`src/rtl/bridge_pkg.sv`:
```
// Shared definitions for the CPU-to-peripheral address bridge.
//   - FSM state encoding used by sys_bridge_v2
//   - bus widths
//   - default address windows for the DM, timer 0, timer 1 and
//     interrupt-generator slaves
package bridge_pkg;

  localparam int ADDR_W = 32;
  localparam int DATA_W = 32;
  localparam int BE_W   = 4;
  localparam int WAIT_W = 4;

  typedef enum logic [1:0] {
    IDLE = 2'd0,
    WAIT = 2'd1,
    ERR  = 2'd2
  } state_t;

  localparam logic [ADDR_W-1:0] DM_BASE   = 32'h0000_0000;
  localparam logic [ADDR_W-1:0] DM_LIMIT  = 32'h0000_2fff;
  localparam logic [ADDR_W-1:0] T0_BASE   = 32'h0000_7f00;
  localparam logic [ADDR_W-1:0] T0_LIMIT  = 32'h0000_7f0b;
  localparam logic [ADDR_W-1:0] T1_BASE   = 32'h0000_7f10;
  localparam logic [ADDR_W-1:0] T1_LIMIT  = 32'h0000_7f1b;
  localparam logic [ADDR_W-1:0] INT_BASE  = 32'h0000_7f20;
  localparam logic [ADDR_W-1:0] INT_LIMIT = 32'h0000_7f23;

endpackage

```
`src/rtl/addr_decoder.sv`:
```
// Combinational address decoder.
// Compares addr against N_SLV inclusive [base, limit] windows (unsigned).
// Overlapping windows resolve to the lowest slot index.
// Ports:
//   addr  in   byte address
//   hit   out  one-hot hit vector (all zero on a miss)
//   slot  out  index of the winning slot (0 on a miss)
//   miss  out  no window contains addr
module addr_decoder
  import bridge_pkg::*;
#(
  parameter int                     N_SLV     = 4,
  parameter logic [32*N_SLV-1:0]    SLV_BASE  = {INT_BASE, T1_BASE, T0_BASE, DM_BASE},
  parameter logic [32*N_SLV-1:0]    SLV_LIMIT = {INT_LIMIT, T1_LIMIT, T0_LIMIT, DM_LIMIT},
  localparam int                    SLOT_W    = (N_SLV > 1) ? $clog2(N_SLV) : 1
) (
  input  logic [ADDR_W-1:0] addr,
  output logic [N_SLV-1:0]  hit,
  output logic [SLOT_W-1:0] slot,
  output logic              miss
);

  always_comb begin
    // NOTE: every output gets a default before the loop so no path leaves
    // a combinational signal unassigned (which would infer a latch).
    hit  = '0;
    slot = '0;
    miss = 1'b1;
    // Scan from the highest slot down so a lower-index hit overwrites a
    // higher one: the lowest index wins on overlap.
    for (int k = N_SLV - 1; k >= 0; k--) begin
      if ((addr >= SLV_BASE[32*k +: 32]) && (addr <= SLV_LIMIT[32*k +: 32])) begin
        hit    = '0;
        hit[k] = 1'b1;
        slot   = SLOT_W'(k);
        miss   = 1'b0;
      end
    end
  end

endmodule

```
`src/rtl/sys_bridge_v2.sv`:
```
// Parametrised CPU-to-peripheral address bridge.
// Accepts one request from the MEM-stage master, decodes it against N_SLV
// windows, holds the selected slave for its wait states and completes with
// a one-cycle pr_ready pulse. Unmapped accesses and writes to read-only
// slots complete with pr_err and are recorded in a sticky fault register.
// Ports:
//   clk, reset_n            clock, asynchronous active-low reset
//   pr_req/we/addr/wdata    master request (held until pr_ready)
//   pr_rdata/ready/err      master completion
//   dev_addr/wdata          latched address/data broadcast to slaves
//   dev_sel                 one-hot slave select, active during WAIT
//   dev_we                  per-slave byte enables, completion cycle only
//   dev_rdata               per-slave read data
//   fault_clr               clears fault_valid
//   fault_valid/addr        sticky fault flag and last faulting address
//   err_cnt                 saturating error count
module sys_bridge_v2
  import bridge_pkg::*;
#(
  parameter int                     N_SLV     = 4,
  parameter logic [32*N_SLV-1:0]    SLV_BASE  = {INT_BASE, T1_BASE, T0_BASE, DM_BASE},
  parameter logic [32*N_SLV-1:0]    SLV_LIMIT = {INT_LIMIT, T1_LIMIT, T0_LIMIT, DM_LIMIT},
  parameter logic [4*N_SLV-1:0]     SLV_WAIT  = {4'd0, 4'd1, 4'd1, 4'd0},
  parameter logic [N_SLV-1:0]       SLV_RO    = '0
) (
  input  logic                    clk,
  input  logic                    reset_n,
  input  logic                    pr_req,
  input  logic [BE_W-1:0]         pr_we,
  input  logic [ADDR_W-1:0]       pr_addr,
  input  logic [DATA_W-1:0]       pr_wdata,
  output logic [DATA_W-1:0]       pr_rdata,
  output logic                    pr_ready,
  output logic                    pr_err,
  output logic [ADDR_W-1:0]       dev_addr,
  output logic [DATA_W-1:0]       dev_wdata,
  output logic [N_SLV-1:0]        dev_sel,
  output logic [BE_W*N_SLV-1:0]   dev_we,
  input  logic [DATA_W*N_SLV-1:0] dev_rdata,
  input  logic                    fault_clr,
  output logic                    fault_valid,
  output logic [ADDR_W-1:0]       fault_addr,
  output logic [7:0]              err_cnt
);

  localparam int SLOT_W = (N_SLV > 1) ? $clog2(N_SLV) : 1;

  state_t              state, state_n;
  logic [ADDR_W-1:0]   lat_addr;
  logic [DATA_W-1:0]   lat_wdata;
  logic [BE_W-1:0]     lat_we;
  logic [SLOT_W-1:0]   lat_slot;
  logic [WAIT_W-1:0]   cnt;

  logic [N_SLV-1:0]    hit;
  logic [SLOT_W-1:0]   slot;
  logic                miss;

  logic [WAIT_W-1:0]   wait_sel;
  logic                ro_hit;
  logic                accept;
  logic                bad_access;

  logic [N_SLV-1:0]      sel_onehot;
  logic [DATA_W-1:0]     rdata_mux;
  logic [BE_W*N_SLV-1:0] we_spread;

  addr_decoder #(
    .N_SLV     (N_SLV),
    .SLV_BASE  (SLV_BASE),
    .SLV_LIMIT (SLV_LIMIT)
  ) u_dec (
    .addr (pr_addr),
    .hit  (hit),
    .slot (slot),
    .miss (miss)
  );

  // Per-slot attributes of the incoming request, selected by the hit vector.
  always_comb begin
    wait_sel = '0;
    for (int k = 0; k < N_SLV; k++) begin
      if (hit[k]) wait_sel = SLV_WAIT[4*k +: 4];
    end
  end

  assign ro_hit     = |(hit & SLV_RO);
  assign accept     = (state == IDLE) && pr_req;
  assign bad_access = miss || ((pr_we != '0) && ro_hit);

  // Select/steer signals for the latched slot.
  always_comb begin
    sel_onehot = '0;
    rdata_mux  = '0;
    we_spread  = '0;
    for (int k = 0; k < N_SLV; k++) begin
      if (lat_slot == SLOT_W'(k)) begin
        sel_onehot[k]          = 1'b1;
        rdata_mux              = dev_rdata[32*k +: 32];
        we_spread[4*k +: 4]    = lat_we;
      end
    end
  end

  // FSM next state and bus outputs.
  always_comb begin
    state_n  = state;
    pr_ready = 1'b0;
    pr_err   = 1'b0;
    pr_rdata = '0;
    dev_sel  = '0;
    dev_we   = '0;
    unique case (state)
      IDLE: begin
        if (pr_req) state_n = bad_access ? ERR : WAIT;
      end
      WAIT: begin
        dev_sel = sel_onehot;
        if (cnt == '0) begin
          pr_ready = 1'b1;
          pr_rdata = rdata_mux;
          dev_we   = we_spread;
          state_n  = IDLE;
        end
      end
      ERR: begin
        pr_ready = 1'b1;
        pr_err   = 1'b1;
        state_n  = IDLE;
      end
      default: state_n = IDLE;
    endcase
  end

  // NOTE: state registers use non-blocking assignments so every flop in
  // the block samples the pre-edge values regardless of statement order.
  always_ff @(posedge clk or negedge reset_n) begin
    if (!reset_n) begin
      state     <= IDLE;
      lat_addr  <= '0;
      lat_wdata <= '0;
      lat_we    <= '0;
      lat_slot  <= '0;
      cnt       <= '0;
    end else begin
      state <= state_n;
      if (accept) begin
        lat_addr  <= pr_addr;
        lat_wdata <= pr_wdata;
        lat_we    <= pr_we;
        lat_slot  <= slot;
        cnt       <= wait_sel;
      end else if ((state == WAIT) && (cnt != '0)) begin
        cnt <= cnt - 1'b1;
      end
    end
  end

  // Sticky fault register; a fault being recorded overrides a clear.
  always_ff @(posedge clk or negedge reset_n) begin
    if (!reset_n) begin
      fault_valid <= 1'b0;
      fault_addr  <= '0;
      err_cnt     <= '0;
    end else if (state == ERR) begin
      fault_valid <= 1'b1;
      fault_addr  <= lat_addr;
      if (err_cnt != 8'hff) err_cnt <= err_cnt + 8'd1;
    end else if (fault_clr) begin
      fault_valid <= 1'b0;
    end
  end

  assign dev_addr  = lat_addr;
  assign dev_wdata = lat_wdata;

endmodule

```
`config.mk`:
```
export PLATFORM = asap7
export DESIGN_NAME = sys_bridge_v2
export DESIGN_NICKNAME = d
export VERILOG_FILES = /design/src/rtl/bridge_pkg.sv /design/src/rtl/addr_decoder.sv /design/src/rtl/sys_bridge_v2.sv
export SDC_FILE = /design/constraint.sdc
export NUM_CORES = 1
export LEC_CHECK = 0
export ABC_CLOCK_PERIOD_IN_PS = 268
export BUFFER_PORTS_ARGS = -buffer_cell BUFx2_ASAP7_75t_R
export CAP_MARGIN = 30
export CORE_ASPECT_RATIO = 1.2
export CORE_MARGIN = 1
export CORE_UTILIZATION = 45
export CORNER = TC
export CTS_BUF_LIST = BUFx8_ASAP7_75t_R
export DETAILED_ROUTE_END_ITERATION = 16
export HOLD_SLACK_MARGIN = 8.0
export PLACE_DENSITY = 0.9
export SETUP_SLACK_MARGIN = 2.0
export SKIP_LAST_GASP = 1
export SLEW_MARGIN = 5
export SYNTH_ARGS = -nofsm -noshare
export SYNTH_HDL_FRONTEND = slang
export SYNTH_SLANG_ARGS = --single-unit
```
`constraint.sdc`:
```
# times in ps, capacitances in fF
create_clock -name clk -period 268 [get_ports clk]
set_input_delay 13.4 -clock clk [delete_from_list [all_inputs] [get_ports clk]]
set_output_delay 13.4 -clock clk [all_outputs]
set_load 2 [all_outputs]
```
==> results of run 1 <==
worst min-delay path by stage:
| stage | start | to | slack (ps) | cells past startpoint |
|---|---|---|---|---|
| after global routing | pr_addr[22] | dev_addr[22]$_DFFE_PN0P_ | 9 | 4 |
| after global placement | reset_n | dev_wdata[31]$_DFFE_PN0P_ | 22 | 1 |
| after CTS | pr_addr[20] | dev_addr[20]$_DFFE_PN0P_ | 9 | 4 |
| after floorplan | reset_n | cnt[0]$_DFFE_PN0P_ | -8 | 0 |
| after detailed placement | reset_n | dev_wdata[0]$_DFFE_PN0P_ | 23 | 1 |
| final | pr_addr[22] | dev_addr[22]$_DFFE_PN0P_ | 10 | 4 |
where the power goes:
| group | internal (W) | total, W | switching, W |
|---|---|---|---|
| clock network | 0.000247 | 0.000497 | 0.000250 |
| registers | 0.000523 | 0.000557 | 0.0000331 |
| logic | 0.000335 | 0.000649 | 0.000314 |
metrics by stage:
stage | power (W) | hold slack, ps | utilization [%] | setup TNS (ps) | setup slack (ps)
after floorplan | 0.000934 | -7.76 | - | -27.9 | -14.0
after global placement | 0.00114 | 22.2 | 61.8 | 0 | 9.31
after detailed placement | 0.00114 | 22.6 | 61.8 | 0 | 4.62
after CTS | 0.00169 | 8.79 | 69.8 | -1913 | -48.3
after global routing | 0.00175 | 9.40 | 70.1 | -2387 | -58.6
final | 0.00170 | 10.4 | 70.1 | -1897 | -50.2
state kept, by name, summed over array words and instances (netlist names):
name / cells
err_cnt: 8
fault_addr: 32
fault_valid: 1
lat_we: 4
dev_wdata: 32
lat_slot: 2
state: 2
dev_addr: 32
cnt: 4
placed cells by master, fill, tap and decap left out, drive strengths merged:
master     count
DFFASRHQN    117
AND4           2
TIEHI        117
AO21         134
XOR2           1
OA211         32
AOI21          3
NAND2          7
OAI21          5
BUF          556
OA21          35
XNOR2          8
AND3          10
CKINVDC        3
OR5            4
OA22           1
OR3           43
INV          132
OR4           11
NAND3          1
NOR2          10
AND2         145
OR2           34
cells by family after synthesis:
family / share of synthesized area (%)
buffers and inverters: 9.26
AO/OA/AOI/OAI: 20.3
AND/OR/NAND/NOR: 24.0
other: 0.0442
flip-flops: 44.8
XOR/XNOR: 1.50
routing by layer:
layer / wire length (um) / part of all wire (%)
M4: 522 / 16
M5: 241 / 7.2
M2: 942 / 28
M3: 1630 / 49
M7: 0 / 0
M6: 0 / 0
repair_timing:
action | in CTS | in global routing
hold endpoints to repair | 91 | 0
gates resized for setup | 24 | 8
setup buffers | 5 | 4
pin swaps | 4 | 10
setup endpoints to repair | 54 | 54
hold buffers | 138 | 0
gates cloned | 6 | 0
layout make-up:
cell class | count | area (sq um)
multi-input combinational | 486 | 45.6
timing repair buffer | 539 | 41.8
clock buffer | 17 | 2.97
inverter | 120 | 5.32
clock inverter | 15 | 2.13
tie | 117 | 5.12
sequential | 117 | 44.4
fill | 948 | 64.4
tap | 118 | 3.44
worst min-delay path, delay by kind of cell:
family	cells	cell delay, ps
and+or+nand+nor	1	20
AOI/OAI and AO/OA	1	19
buffers and inverters	2	34
==> results.md, run 1 <==
* Status: finished, violations left
* Failing checks: negative setup slack
* FP Rows at 59
* Initial core utilization at 46.0%
* Ys Warns at 1
* Crit path required time at roughly 250 ps
* Crit. path cell count at 7
* Max-slew violations at 0
* Ports at 359
* Antenna viol nets, final at 0
* Worst Hold Class: primary input to register
* Syn avg cell area at 0.127 sq um
* Fin crit period at about 320 ps
* Yosys top cell by area: DFFASRHQNx1
* CTS Sinks at 117
* Number of global-route vias before repair at 9473
* Number of max-cap violations at 0
* Post-Syn Instances at about 780
* Top Usage Layer GRT: M3
* Layout Skew at 4.31 ps
* Full die area at 283 sq um
* Fmax at 3.14 GHz
* Ranking of synthesized cells by area: DFFASRHQNx1 (45%), AND2x2 (13%), AO21x1 (12%)
* Skew-Pair Late Insertion Delay at 63 ps
* Dpl hpwl at 2.22 mm
* CP Capture Point: pr_rdata[10]
* Final Cell Area at 151 sq um
* GRT overflow at 0
* Root buffer cell: BUFx8
* GRT Total Usage at 14.1%
* DRC viols at 0
* Die Y at 18.2 um
* Count leader, synth: AND2x2
* Global-route wire length before repair at 5.03 mm
* Top delay family on crit path: buffers and inverters
* Top cell type's share of synthesized area at between 40% and 50%
* Final setup fails at between 50 and 60
* CP Max Fanout at 13
* Worst-path clk slew at roughly 17 ps
* CP Launch Type: register
* Longest Clk Path Bufs at 2
* Die width at 15.5 um
* Final Hold Vio Count at 0
* Pwr dens at 11300 nW/um^2
* Count of nets after finishing at approximately 1.6k
* R2R cell count at 5
* Grt M3 use at 30.0%
* Core area at 215 sq um
* Placed insts at 1344
* CP cell instances: BUFx6f, BUFx12f, AND2x2, AO21x1, OR2x2, OA211x2, BUFx3
* M2 GRT Util at 27.0%
* Peak supply drop at 4.89 mV
* DR pass1 iterations at 4
* Synth cell types at 26
* Pin count of the biggest net entering global routing at 96
* Relative slew slack at between 50% and 60%
* Worst path slowest cell: DFFASRHQNx1
* R2R Path End: err_cnt[4]$_DFFE_PN0P_
* Cell Area, Placed at 133 sq um
* CTS Buf Count at 17
* H-tree depth at 4
* Fin worst setup slack at -50.2 ps
* Drt total wl at 3.33 mm
* Leakage power at 121 nW
* Crit Reg-Reg Startpoint: err_cnt[0]$_DFFE_PN0P_
* Seq/Total Area, Yosys at 44.8%
* Type of destination of the critical path: primary output
* CP startpoint: lat_slot[0]$_DFFE_PN0P_
* Post-synth ARST share at 100%
* Post-synth top cells: AND2x2 (145), AO21x1 (134), INVx1 (118)
* Area Growth Syn to Fin at 52.4%
* GP Congestion at 0.585
* Synth Register Bits at 117
* CP peak stage delay at 65 ps
* Worst R2R Setup Slack at 6 ps
* Share of cells above drive strength 1 at 59.0%
* Tcrit/Tclk final at 119%
* Antenna diodes at 0
* Worst Tran Pin Value at 147 ps
* Crit path buf inv count at 3
* Port buffer count at 358
* M4 Usage GRT at between 5 and 6%
* Drt wl/cell at 2.18 um
* DR vias/cell at 6.50
* Drt initial violations at around 240
* Main synth FF type: DFFASRHQNx1
* Arrival @ worst endpoint at between 300 and 400 ps
* TritonCTS clock tree: built
* Via count at 9934
* CP Class: register to primary output
* Non-filler cells, final at 1529
* Synthesized area at around 99 sq um
* RSZ-0062 raised after global routing: yes
(Power assumes the default switching activity.)
==> inputs of run 2 (changes only) <==
- CORE_UTILIZATION: 45 -> 28
- PLACE_DENSITY: 0.9 -> 0.63
==> results.md, run 2 (same netlist as run 1, synthesis figures left out) <==
* Type of destination of the critical path: primary output
* Relative slew slack at 66.9% (+13 points)
* Final setup fails at 52 (+2.0%)
* Fin worst setup slack at -47.3 ps (+2.98 ps)
* Initial core utilization at 28.5% (-17 points)
* Leakage power at 124 nW (+2.9%)
* Commonest non-fill, non-tap cell in the layout: BUFx2
* Final Hold Vio Count at 0 (unchanged)
* Antenna viol nets, final at 0 (unchanged)
* Peak supply drop at 3.15 mV (-36%)
* Antenna diodes at 0 (unchanged)
* DRC viols at 0 (unchanged)
* CP Capture Point: pr_rdata[1]
* Arrival @ worst endpoint at 302 ps (-3 ps)
* CP Launch Type: register
* Final Cell Area at 153 sq um (+1.7%)
* Die Y at 22.6 um (+24%)
* Global-route wire length before repair at 4.86 mm (-3.5%)
* Worst Tran Pin Value at 106 ps (-41.0 ps)
* Pin count of the biggest net entering global routing at 35 (-64%)
* Worst-path clk slew at 15 ps (-2 ps)
* Root buffer cell: BUFx8
* Drt wl/cell at 2.06 um (-5.4%)
* Status: finished, violations left
* Share of cells above drive strength 1 at 59.9% (+0.91 points)
* Fmax at 3.17 GHz (+0.94%)
* Tcrit/Tclk final at 118% (-1.1 points)
* Drt initial violations at 108 (-55%)
* RSZ-0062 raised after global routing: yes
* Pwr dens at 11100 nW/um^2 (-2.0%)
* DR pass1 iterations at 6 (+2)
* GRT Total Usage at 9.00% (-5.1 points)
* Via count at 9740 (-2.0%)
* CP Max Fanout at 19 (+6)
* Worst R2R Setup Slack at -5 ps (-11 ps)
* Drt total wl at 3.25 mm (-2.4%)
* Fin crit period at 315 ps (-2.98 ps)
* Number of global-route vias before repair at 9177 (-3.1%)
* Pre-CTS setup slack at 3.89 ps (-0.731 ps)
* Max-slew violations at 0 (unchanged)
* Worst Hold Class: primary input to register
* Core area at 347 sq um (+61%)
* DR vias/cell at 6.17 (-5.0%)
* Register area at 44.4 sq um (unchanged)
* Crit Reg-Reg Startpoint: state[1]$_DFFE_PN0P_
* Cell Area, Placed at 134 sq um (+0.94%)
* Layout Skew at 4.48 ps (+0.169 ps)
* H-tree depth at 4 (unchanged)
* FP Rows at 75 (+27%)
* Ports at 359 (unchanged)
* Longest Clk Path Bufs at 2 (unchanged)
* GP Congestion at 0.580 (-0.80%)
* Multi-input gate area at 46.2 sq um (+1.5%)
* Crit path required time at 255 ps (about the same)
* Dpl hpwl at 2.36 mm (+6.1%)
* Die width at 19.2 um (+23%)
* Min Hold Slack at 10.7 ps (+0.323 ps)
* WL M4 at 417 um (-20%)
* Failing checks: negative setup slack
* Full die area at 433 sq um (+53%)
* Area Growth Syn to Fin at 55.0%
* Number of fill cells at 1766 (+86%)
* Commonest cells after routing, fill and taps aside: BUFx2 (492), AND2x2 (140), AO21x1 (134)
* CTS Buf Count at 17 (unchanged)
* Routed length on M2 at 1.06 mm (+13%)
* R2R Path End: err_cnt[4]$_DFFE_PN0P_
* Count of nets after finishing at 1615 (+1.1%)
* CP startpoint: lat_slot[0]$_DFFE_PN0P_
* GRT overflow at 0 (unchanged)
* Wire length on M3 at 1.58 mm (-3.1%)
* Skew-Pair Late Insertion Delay at 66 ps (+3 ps)
* R2R cell count at 8 (+3)
* TritonCTS clock tree: built
* CTS Sinks at 117 (unchanged)
* CP Class: register to primary output
* Port buffer count at 358 (unchanged)
* Number of max-cap violations at 0 (unchanged)
[run 2: cell count changes in the layout (fill, tap and decap cells not counted), moves of 4 or more]
cell	previous run	this run
NOR2x1	10	6
NOR2x2	0	4
BUFx6f	7	13
INVx6	4	0
BUFx3	31	42
[run 2: area by class of cell]
class	count	area share (%)
Sequential cell	117	28.9
Tap cell	150	2.85
Timing Repair Buffer	556	28.3
Clock buffer	20	2.28
Inverter	120	3.48
Tie cell	117	3.34
Multi-Input combinational cell	486	30.2
Clock inverter	12	0.618
[run 2: per-layer routing]
layer,track usage (%),part of all wire [%]
M4,3.87,13
M3,18.8,48
M2,17.6,33
M6,0,0
M5,3.87,6.0
M7,0,0
[run 2: per-stage QoR]
stage	utilization, %	instances	power (W)	TNS, ps
after floorplan	-	893	0.000934	-27.9
after detailed placement	38.7	1381	0.00115	0
after global placement	38.7	1381	0.00114	0
final	44.2	1578	0.00170	-1732
after global routing	44.2	1578	0.00176	-2325
after CTS	43.9	1573	0.00170	-1787
[run 2: critical path, stage by stage (launching register included)]
cell and delay [ps]:
DFFASRHQNx1 60, BUFx6f 27, BUFx12f 22, AND2x2 24
AO21x1 21, OR2x2 22, OA211x2 34, BUFx2 23
[run 2: power by group]
part           internal [W]  switching, W  leakage [nW]
clock              0.000270      0.000221          5.82
sequential         0.000524     0.0000323          20.3
combinational      0.000341      0.000309          98.3
total               0.00114      0.000562           124
[run 2: worst min path at each step]
stage                     startpoint                   endpoint  slack [ps]  depth (start not counted)
final                     pr_addr[1]    dev_addr[1]$_DFFE_PN0P_          11                          4
after detailed placement     reset_n  dev_wdata[27]$_DFFE_PN0P_          26                          1
after global placement       reset_n  dev_wdata[27]$_DFFE_PN0P_          27                          1
after floorplan              reset_n         cnt[0]$_DFFE_PN0P_          -8                          0
after global routing      pr_addr[1]    dev_addr[1]$_DFFE_PN0P_           8                          4
after CTS                 pr_addr[1]    dev_addr[1]$_DFFE_PN0P_           8                          4
[run 2: repair_timing]
action | 4_1_cts | 5_1_grt
gates cloned | 3 | 1
endpoints found under the hold margin | 90 | 0
hold buffers | 144 | 0
setup buffers | 13 | 4
gates resized for setup | 35 | 15
pin swaps | 5 | 6
setup endpoints to repair | 54 | 57
==> inputs of run 3 (changes only) <==
- REMOVE_ABC_BUFFERS: default -> 1
==> results.md, run 3 (same netlist as run 1, synthesis figures left out) <==
* Type of destination of the critical path: primary output
* Non-filler cells, final at 1573 (-0.32%)
* Wire length on M3 at 1.47 mm (-6.8%)
* Drt wl/cell at 2.05 um (-0.55%)
* Global-route wire length before repair at 4.86 mm (about the same)
* Peak supply drop at 3.81 mV (+21%)
* Pre-CTS setup slack at -1.25 ps (-5.14 ps)
* Switching Fraction at 32.9% (-0.19 points)
* Antenna viol nets, final at 0 (unchanged)
* Leakage power at 129 nW (+3.8%)
* Ports at 359 (unchanged)
* Int Power at 0.00111 W (-2.3%)
* Longest Clk Path Bufs at 2 (unchanged)
* Final Hold Vio Count at 0 (unchanged)
* R2R Path End: err_cnt[4]$_DFFE_PN0P_
* Number of fill cells at 1781 (+0.85%)
* FP Rows at 75 (unchanged)
* Die Y at 22.6 um (unchanged)
* Placed insts at 1379 (-0.14%)
* GRT overflow at 0 (unchanged)
* Share of cells above drive strength 1 at 59.2% (-0.70 points)
* Pwr dens at 10700 nW/um^2 (-3.2%)
* Power consumption at 0.00165 W (-2.5%)
* Worst Hold Class: primary input to register
* Crit Reg-Reg Startpoint: err_cnt[4]$_DFFE_PN0P_
* Full die area at 433 sq um (unchanged)
* Port buffer count at 358 (unchanged)
* Relative slew slack at 42.2% (-25 points)
* Initial core utilization at 28.5% (unchanged)
* Crit path required time at 255 ps (about the same)
* RSZ-0062 raised after global routing: yes
* Switching power at 0.000545 W (-3.1%)
* DR pass1 iterations at 4 (-2)
* CTS Sinks at 117 (unchanged)
* Pin count of the biggest net entering global routing at 49 (+40%)
* R2R cell count at 5 (-3)
* Commonest cells after routing, fill and taps aside: BUFx2 (460), AO21x1 (134), AND2x2 (126)
* Fin crit period at 316 ps (+0.408 ps)
* TritonCTS clock tree: built
* Core area at 347 sq um (unchanged)
* Root buffer cell: BUFx8
* Failing checks: negative setup slack
* H-tree depth at 4 (unchanged)
* DRC viols at 0 (unchanged)
* Status: finished, violations left
* Worst Tran Pin Value at 185 ps (+79.2 ps)
* Routed length on M2 at 1.11 mm (+4.9%)
* Worst R2R Setup Slack at 9 ps (+13 ps)
* Final setup fails at 51 (-1.9%)
* Count of nets after finishing at 1611 (-0.25%)
* Tcrit/Tclk final at 118% (+0.15 points)
* Commonest non-fill, non-tap cell in the layout: BUFx2
* Arrival @ worst endpoint at 302 ps (about the same)
* CP Capture Point: pr_rdata[7]
* Proportion of power drawn by combinational gates at 39.5% (+1.2 points)
* Number of max-cap violations at 0 (unchanged)
* WL M4 at 503 um (+21%)
* CP Max Fanout at 33 (+14)
* GRT Total Usage at 8.96% (-0.043 points)
* Clock share of power at 26.9% (-2.0 points)
* CP Class: register to primary output
* Fmax at 3.17 GHz (-0.13%)
* Antenna diodes at 0 (unchanged)
* Drt initial violations at 195 (+81%)
* Die width at 19.2 um (unchanged)
* Area Growth Syn to Fin at 56.1%
* Sequential share of power at 33.6% (+0.8 points)
* Via count at 9576 (-1.7%)
* Min Hold Slack at 12.0 ps (+1.25 ps)
* CTS Buf Count at 17 (unchanged)
* Worst-path clk slew at 14 ps (about the same)
* CP startpoint: lat_slot[0]$_DFFE_PN0P_
* Fin worst setup slack at -47.7 ps (-0.408 ps)
* Number of global-route vias before repair at 9274 (+1.1%)
* Dpl hpwl at 2.30 mm (-2.3%)
* CP Launch Type: register
* DR vias/cell at 6.09 (-1.4%)
* Fin Setup TNS at -1782 ps (-49.7 ps)
* Drt total wl at 3.23 mm (-0.86%)
* Max-slew violations at 0 (unchanged)
* Skew-Pair Late Insertion Delay at 64 ps (-2 ps)
* Layout Skew at 3.72 ps (-0.760 ps)
* GP Congestion at 0.594 (+2.3%)
## run 3: cell count changes in the layout (fill, tap and decap cells not counted), sizes merged
| cell | delta |
|---|---|
| BUF | -6 |
| INV | +1 |
## run 3: timing repair
action / in CTS / in global routing
cloned: 7 / 0
gates resized for setup: 107 / 10
setup endpoints to repair: 54 / 56
hold endpoints to repair: 103 / 1
pin swaps: 20 / 10
setup buffers: 11 / 3
hold buffers: 141 / 1
## run 3: metal layers
| metal | track usage, % | vias up | share of wire, % |
|---|---|---|---|
| M1 | - | 3647 | - |
| M2 | 18.5 | 4964 | 35 |
| M3 | 17.6 | 814 | 46 |
| M4 | 5.14 | 151 | 16 |
| M5 | 2.75 | 0 | 4.3 |
| M6 | 0 | 0 | 0 |
| M7 | 0 | - | 0 |
## run 3: how the worst min path moves through the flow
stage,startpoint,endpoint,slack [ps],cells past startpoint
floorplan,reset_n,cnt[0]$_DFFE_PN0P_,-8,0
global placement,fault_clr,fault_valid$_DFFE_PN0P_,27,2
detailed placement,fault_clr,fault_valid$_DFFE_PN0P_,28,2
CTS,pr_addr[7],dev_addr[7]$_DFFE_PN0P_,8,4
global route,pr_addr[5],dev_addr[5]$_DFFE_PN0P_,10,4
finish,pr_addr[5],dev_addr[5]$_DFFE_PN0P_,12,4
## run 3: final cells by class
cell class	count	area (sq um)	area share (%)
clock buffers	18	3.15	2.04
multi-input cells	486	46.8	30.3
inverters	120	5.38	3.49
repair buffers	552	44.4	28.8
tie cells	117	5.12	3.32
well taps	150	4.37	2.83
clock inverters	13	0.846	0.548
flip-flops and latches	117	44.4	28.7
## run 3: power groups by stage
stage               registers, W  clock network, W  logic, W
floorplan               0.000580                 0  0.000343
global placement        0.000564                 0  0.000576
detailed placement      0.000565                 0  0.000577
CTS                     0.000556          0.000452  0.000650
global route            0.000560          0.000468  0.000687
finish                  0.000556          0.000445  0.000654
## run 3: worst max-delay path, stage by stage, from the launching register on
cell         delay, ps
DFFASRHQNx1         65
BUFx3               30
BUFx10              32
AND2x2              28
AO21x1              25
OA211x2             35
BUFx6f              19
## run 3: metrics by stage
step	cell area [sq um]	utilization, %
5_1_grt	154	44.5
6_report	154	44.5
3_5_place_dp	134	38.6
4_1_cts	153	44.2
2_1_floorplan	100	-
3_3_place_gp	134	38.6
